**config.mk**
```make
export PLATFORM = asap7
export DESIGN_NAME = clock_ctl
export DESIGN_NICKNAME = d
export VERILOG_FILES = /design/src/rtl/clock_ctl.sv
export SDC_FILE = /design/constraint.sdc
export NUM_CORES = 1
export LEC_CHECK = 0
export BUFFER_PORTS_ARGS = -buffer_cell BUFx2_ASAP7_75t_R
export CAP_MARGIN = 25
export CORE_ASPECT_RATIO = 0.7
export CORE_UTILIZATION = 51
export CORNER = BC
export CTS_CLUSTER_SIZE = 30
export DETAILED_ROUTE_END_ITERATION = 16
export PLACE_DENSITY_LB_ADDON = 0.15
export RECOVER_POWER = 25
export SYNTH_ARGS = -nofsm -noshare
export SYNTH_HDL_FRONTEND = slang
export SYNTH_SLANG_ARGS = --single-unit
```
**constraint.sdc**
```tcl
# times in ps, capacitances in fF
create_clock -name clk -period 194 [get_ports clk]
set_input_delay 29.1 -clock clk [delete_from_list [all_inputs] [get_ports clk]]
set_output_delay 29.1 -clock clk [all_outputs]
set_load 10 [all_outputs]
```
**src/rtl/clock_ctl.sv**
```systemverilog
// Run/halt/single-step clock controller for the cpu block.
// Derives the cpu clk/iclk phase pair and sequences cpu reset.
//
// Ports:
//   clk, rst        master clock, async active-high reset
//   run_req         free-run request (rising edge)
//   halt_req        halt request (rising edge)
//   step_req        single-cycle request (rising edge)
//   brk             cpu breakpoint output
//   div[DIV_W]      phase length minus one, in master cycles
//   cpu_clk/iclk    cpu phase pair, iclk = ~cpu_clk
//   cpu_rst/crstn   cpu reset, crstn = ~cpu_rst
//   ctrlen          cpu control enable
//   running/halted  status flags
//   cycles[16]      completed cpu cycles since reset hold ended
module clock_ctl #(
  parameter int DIV_W   = 8,
  parameter int RST_CYC = 4
) (
  input  logic             clk,
  input  logic             rst,
  input  logic             run_req,
  input  logic             halt_req,
  input  logic             step_req,
  input  logic             brk,
  input  logic [DIV_W-1:0] div,
  output logic             cpu_clk,
  output logic             cpu_iclk,
  output logic             cpu_rst,
  output logic             crstn,
  output logic             ctrlen,
  output logic             running,
  output logic             halted,
  output logic [15:0]      cycles
);

  localparam int RW = (RST_CYC > 1) ? $clog2(RST_CYC) : 1;

  typedef enum logic [1:0] {
    ST_RST,
    ST_HALT,
    ST_RUN,
    ST_STEP
  } state_t;

  state_t           r_state;
  state_t           w_state_n;
  logic             r_act;
  logic             w_act_n;
  logic             r_ph;
  logic             w_ph_n;
  logic [DIV_W-1:0] r_cnt;
  logic [DIV_W-1:0] w_cnt_n;
  logic [RW-1:0]    r_rcnt;
  logic [RW-1:0]    w_rcnt_n;
  logic [15:0]      r_cycles;
  logic [15:0]      w_cycles_n;
  logic             r_pend;
  logic             w_pend_n;
  logic             r_first;
  logic             w_first_n;
  logic             r_clk;
  logic             w_clk_n;

  logic             r_iclk;
  logic             r_cpu_rst;
  logic             r_crstn;
  logic             r_ctrlen;
  logic             r_running;
  logic             r_halted;

  logic             r_run_p;
  logic             r_halt_p;
  logic             r_step_p;

  logic             w_run_e;
  logic             w_halt_e;
  logic             w_step_e;
  logic             w_brk_stop;
  logic             w_in_rst_n;

  // r_act: a cpu cycle is in progress; r_ph: 0 = PH_HI, 1 = PH_LO.
  // r_cnt counts down the current phase; at zero the phase ends.
  always_comb begin
    w_state_n  = r_state;
    w_act_n    = r_act;
    w_ph_n     = r_ph;
    w_cnt_n    = r_cnt;
    w_rcnt_n   = r_rcnt;
    w_cycles_n = r_cycles;
    w_pend_n   = r_pend;
    w_first_n  = r_first;
    w_clk_n    = r_clk;

    w_run_e    = run_req  & ~r_run_p;
    w_halt_e   = halt_req & ~r_halt_p;
    w_step_e   = step_req & ~r_step_p;
    // first cycle after a run ignores brk so the cpu can
    // leave the breakpoint it stopped on
    w_brk_stop = brk & ~r_first;

    if ((r_state == ST_RUN || r_state == ST_STEP) && w_halt_e)
      w_pend_n = 1'b1;

    unique case (r_state)
      ST_HALT: begin
        w_pend_n = 1'b0;
        if (w_halt_e) begin
          w_state_n = ST_HALT;
        end else if (w_run_e) begin
          w_state_n = ST_RUN;
          w_first_n = 1'b1;
        end else if (w_step_e) begin
          w_state_n = ST_STEP;
        end
      end
      default: begin
        if (!r_act) begin
          w_act_n = 1'b1;
          w_ph_n  = 1'b0;
          w_cnt_n = div;
          w_clk_n = 1'b1;
        end else if (r_cnt != '0) begin
          w_cnt_n = r_cnt - DIV_W'(1);
        end else if (!r_ph) begin
          w_ph_n  = 1'b1;
          w_cnt_n = div;
          w_clk_n = 1'b0;
        end else begin
          // end of PH_LO: cycle complete
          w_act_n = 1'b0;
          w_clk_n = 1'b0;
          if (r_state == ST_RST) begin
            if (r_rcnt == RW'(RST_CYC - 1)) begin
              w_state_n = ST_HALT;
            end else begin
              w_rcnt_n = r_rcnt + RW'(1);
              w_act_n  = 1'b1;
              w_ph_n   = 1'b0;
              w_cnt_n  = div;
              w_clk_n  = 1'b1;
            end
          end else begin
            w_cycles_n = r_cycles + 16'd1;
            w_first_n  = 1'b0;
            if (r_state == ST_RUN &&
                !(r_pend | w_halt_e | w_brk_stop)) begin
              w_act_n = 1'b1;
              w_ph_n  = 1'b0;
              w_cnt_n = div;
              w_clk_n = 1'b1;
            end else begin
              w_state_n = ST_HALT;
              w_pend_n  = 1'b0;
            end
          end
        end
      end
    endcase
  end

  assign w_in_rst_n = (w_state_n == ST_RST);

  always_ff @(posedge clk or posedge rst) begin
    if (rst) begin
      r_state  <= ST_RST;
      r_act    <= 1'b0;
      r_ph     <= 1'b0;
      r_cnt    <= '0;
      r_rcnt   <= '0;
      r_cycles <= 16'd0;
      r_pend   <= 1'b0;
      r_first  <= 1'b0;
      r_clk    <= 1'b0;
      r_run_p  <= 1'b1;
      r_halt_p <= 1'b1;
      r_step_p <= 1'b1;
    end else begin
      r_state  <= w_state_n;
      r_act    <= w_act_n;
      r_ph     <= w_ph_n;
      r_cnt    <= w_cnt_n;
      r_rcnt   <= w_rcnt_n;
      r_cycles <= w_cycles_n;
      r_pend   <= w_pend_n;
      r_first  <= w_first_n;
      r_clk    <= w_clk_n;
      r_run_p  <= run_req;
      r_halt_p <= halt_req;
      r_step_p <= step_req;
    end
  end

  // status outputs follow the next state so they switch
  // on the same edge as the phase outputs
  always_ff @(posedge clk or posedge rst) begin
    if (rst) begin
      r_iclk    <= 1'b1;
      r_cpu_rst <= 1'b1;
      r_crstn   <= 1'b0;
      r_ctrlen  <= 1'b0;
      r_running <= 1'b0;
      r_halted  <= 1'b0;
    end else begin
      r_iclk    <= ~w_clk_n;
      r_cpu_rst <= w_in_rst_n;
      r_crstn   <= ~w_in_rst_n;
      r_ctrlen  <= ~w_in_rst_n;
      r_running <= (w_state_n == ST_RUN) ||
                   (w_state_n == ST_STEP);
      r_halted  <= (w_state_n == ST_HALT);
    end
  end

  assign cpu_clk  = r_clk;
  assign cpu_iclk = r_iclk;
  assign cpu_rst  = r_cpu_rst;
  assign crstn    = r_crstn;
  assign ctrlen   = r_ctrlen;
  assign running  = r_running;
  assign halted   = r_halted;
  assign cycles   = r_cycles;

endmodule
```
==> results <==
- Detailed placement finished with a half-perimeter wire length of about 440 µm.
- The register with the most flip-flops in the layout has 16 of them.
- TritonCTS built the clock tree.
- In this design, the stage delay of the slowest critical-path cell is 49 ps.
- The post-route total power is 0.400 mW.
- After synthesis, the largest area contributor takes up 49.3% of total cell area.
- The startpoint identified for the worst hold timing path is div[1].
- The final hold violation count is 0.
- The arrival time of the worst setup path is 222 ps.
- The startpoint of the lowest-slack register-to-register path is r_cnt[2].
- The number of synthesized register bits is 40.
- For the final database, setup skew stands at 3.44 ps.
- The worst hold path was traced through 3 stages.
- The upper clock frequency limit is 5.11 GHz.
- The worst setup slack after layout is -1.87 ps.
- Counting flops with an async set or reset pin after synthesis yields a share of 100%.
- After clock tree synthesis, the clock-pin slew on the worst setup and hold paths is 25 ps.
- The slew of the pin with the lowest slew margin is 131 ps.
- The maximum resistive drop on vdd is approximately 4300 µV.
- Fill cells in the final layout number 298.
- The height of the die is 8.50 µm.
- The endpoint kind of the worst setup timing path is a flip-flop.
- Summed over all instances, the cell type with the most area after synthesis is DFFASRHQNx1_ASAP7_75t_R.
- The total vias in the final route is 2214.
- In this run the count of I/O pins placed on the die edge is 37.
- After detailed routing, the average wire length per cell comes to 1.54 µm.
- The final reports fail on negative setup slack.
- Summed over all layers, the global routing overflow is 0.
- Timing analysis after detailed placement gives a worst setup slack of -8.15 ps.
- The synthesized netlist contains 31 unique library cells.
- The worst flop-to-flop path endpoint is cycles[9].
- The signal on the critical path passes through AND4x2 > AND5x2 > BUFx3 > NAND2x2 > OR3x1 > XNOR2x2.
- Setup violations remaining at the end of the flow were counted as 3.
- The analysis attributes to cell leakage a power of 24.8 nW.
- After routing the design area is 40.8 µm².
- The count of non-filler cells in the finished layout is 372.
- The setup TNS after final layout is -3.40 ps.
- Setup repair after global routing could not meet its margin everywhere.
- The final layout contains routed wiring with a total length of between 500 and 600 µm.
- The per-instance average area after synthesis is 0.150 µm².
- The count of synthesis-stage warnings from yosys is 1.
- The register-to-register setup slack is -2 ps.
- The worst setup path is launched from a flip-flop.
- Counting along the longest clock path gives a buffer depth of 2.
- In this run the power density over the cells is 9810 mW/mm².
- The worst path uses 101% of the clock period.
- The aggregate global-route resource usage is 8.06%.
- The leading register cell type out of synthesis is DFFASRHQNx1_ASAP7_75t_R.
- Using the TritonRoute via totals, the vias-per-cell ratio works out to 5.95.
- In this run the worst hold path is classified as primary input to flip-flop.
- Headroom to the max-slew limit came out at between 50 and 60%.
- For the worst setup path, the data required time is 220 ps.
- The setup path with the least slack is of type flip-flop to flip-flop.
- The total inserted antenna cells is 0.
- The tree built by TritonCTS fans out to 40 sinks.
- The pre-antenna-repair detailed-routing pass consisted of 4 iterations.
- The insertion delay to the later sink of the worst-skew pair is around 39 ps.
- The worst-path maximum fanout is 6.
- The cell with the biggest individual delay on the critical path is DFFASRHQNx1_ASAP7_75t_R.
- The run finished, with violations left.
- The starting utilization of the core area is 53.6%.
- The sequential cell area fraction in the yosys report is roughly half.
- The number of I/O port buffers is 36.
- The number of maximum-capacitance violations is 0.
- The number of nets with antenna violations after routing is 0.
- From synthesis to final layout, the design area changed by 32.9%.
- The number of standard-cell rows in the floorplan is 23.
- The number of standard cells after synthesis is 205.
- The final-report max-slew violation count came to 0.
- Entering global routing, the biggest net connects 41 pins.
- At the end of routability-driven placement, the weighted congestion stood at 0.530.
- The number of nets in the layout is between 300 and 400.
- The die is 11.3 µm wide.
- The DRC violations left is 0.
- Once placement completed, the tool counted placed cells totaling 350.
- The total area inside the core boundary comes to 57.3 µm².
- The count of cells along the worst register-to-register path is 6.
- The floorplan step defined a die boundary enclosing 95.8 µm².
- After synthesis, the cell types taking the most area are DFFASRHQNx1_ASAP7_75t_R 49%, XNOR2x2_ASAP7_75t_R 7.3%, INVx1_ASAP7_75t_R 5.3%, AO21x1_ASAP7_75t_R 4.3%, OAI21x1_ASAP7_75t_R 3.0%.
- The level count of the clock H-tree is 2.
- Clock tree synthesis inserted a total of 5 buffers.
- For this block, the initial DRC count from the detailed router was 38.
- Counting I/O delays and the setup requirement, the final critical path takes just under 200 ps.
- The number of global-route vias before repair is 2076.
- CTS placed an instance of BUFx2_ASAP7_75t_R at the clock tree root.
- The ratio of cells with drive above 1 in the final layout is 40.2%.
- The wire length of the first global-routing pass is 967 µm.
- The placed instances occupy a cell area of 38.9 µm².
- The worst hold path terminates at r_cnt[1].
- The mapped cell area is 30.7 µm².
[worst max-delay path: cells and delay by family, from the launching register on]
kind                      cells  cell delay [ps]
xor gates and xnor gates      1               21
buffers and inverters         1               19
DFF                           1               49
and+or+nand+nor               4               93
[cell usage in the layout (no fill, tap or decap), drive strengths merged]
master	n
AOI22	2
OR2	1
AO22	1
OA211	1
OR4	4
NOR2	9
AND5	2
OR5	2
XNOR2	14
DFFASRHQN	40
TIEHI	40
INV	38
AO21	15
NAND3	3
AOI21	7
AND2	10
OAI21	8
AND3	8
BUF	86
OR3	9
AND4	6
AO32	2
OA21	8
NAND2	10
[power breakdown]
| part | leakage (nW) | switching (mW) | internal (mW) |
|---|---|---|---|
| clock network | 0.522 | 0.0952 | 0.0811 |
| logic | 19.9 | 0.0178 | 0.00848 |
| registers | 4.35 | 0.000580 | 0.197 |
| total | 24.8 | 0.114 | 0.287 |
[metal layers]
metal | vias to the layer above | global-route usage [%] | wire length [µm]
M1 | 876 | - | -
M2 | 1175 | 19.3 | 233
M3 | 136 | 14.5 | 256
M4 | 27 | 3.25 | 63
M5 | 0 | 2.73 | 20
M6 | 0 | 0 | 0
M7 | - | 0 | 0
[cell type report]
type	count	area (µm²)	share of cell area, %
Clock buffer	7	0.714	1.75
Tie cell	40	1.75	4.28
Inverter	38	1.68	4.11
Multi-Input combinational cell	122	13.8	33.8
Sequential cell	40	15.2	37.1
Timing Repair Buffer	79	6.40	15.7
Tap cell	46	1.34	3.28
[Yosys cell counts (2+ instances only)]
library cell,n
AND2x2_ASAP7_75t_R,9
AND3x1_ASAP7_75t_R,8
AND4x1_ASAP7_75t_R,5
AND5x2_ASAP7_75t_R,2
AO21x1_ASAP7_75t_R,15
AO32x1_ASAP7_75t_R,2
AOI21x1_ASAP7_75t_R,7
AOI22x1_ASAP7_75t_R,2
BUFx2_ASAP7_75t_R,2
DFFASRHQNx1_ASAP7_75t_R,40
INVx1_ASAP7_75t_R,37
NAND2x1_ASAP7_75t_R,9
NAND3x1_ASAP7_75t_R,3
NOR2x1_ASAP7_75t_R,9
OA21x2_ASAP7_75t_R,8
OAI21x1_ASAP7_75t_R,8
OR3x1_ASAP7_75t_R,9
OR4x1_ASAP7_75t_R,4
XNOR2x2_ASAP7_75t_R,14
[what timing repair did]
item	CTS	global route
endpoints found under the setup margin	17	8
setup buffers	5	3
pin swaps	8	4
gates resized for setup	2	1
hold buffers	6	0
endpoints found under the hold margin	3	0
gates cloned	1	0
[metrics by stage]
stage / hold WS, ps / utilization, %
2_1_floorplan: 19.1 / -
3_3_place_gp: 31.6 / 67.8
3_5_place_dp: 31.6 / 67.8
4_1_cts: 1.03 / 70.9
5_1_grt: 0.870 / 71.2
6_report: 2.08 / 71.2
[how the worst max path moves through the flow]
stage,startpoint,endpoint,slack (ps),depth (start not counted)
floorplan,r_state[0],cpu_rst,-14,6
global placement,r_cnt[3],cycles[9],-6,6
detailed placement,r_cnt[3],cycles[9],-8,6
CTS,r_cnt[2],cycles[9],-0.6,6
global route,r_cnt[2],cycles[6],-4,5
finish,r_cnt[2],cycles[9],-2,6
[cell families after synthesis]
family                 share of synthesized area, %
XOR/XNOR                                       7.31
buffers and inverters                          6.69
AO/OA/AOI/OAI                                  15.1
flip-flops                                     49.3
AND/OR/NAND/NOR                                21.4
other                                         0.142
(Power assumes the default switching activity.)
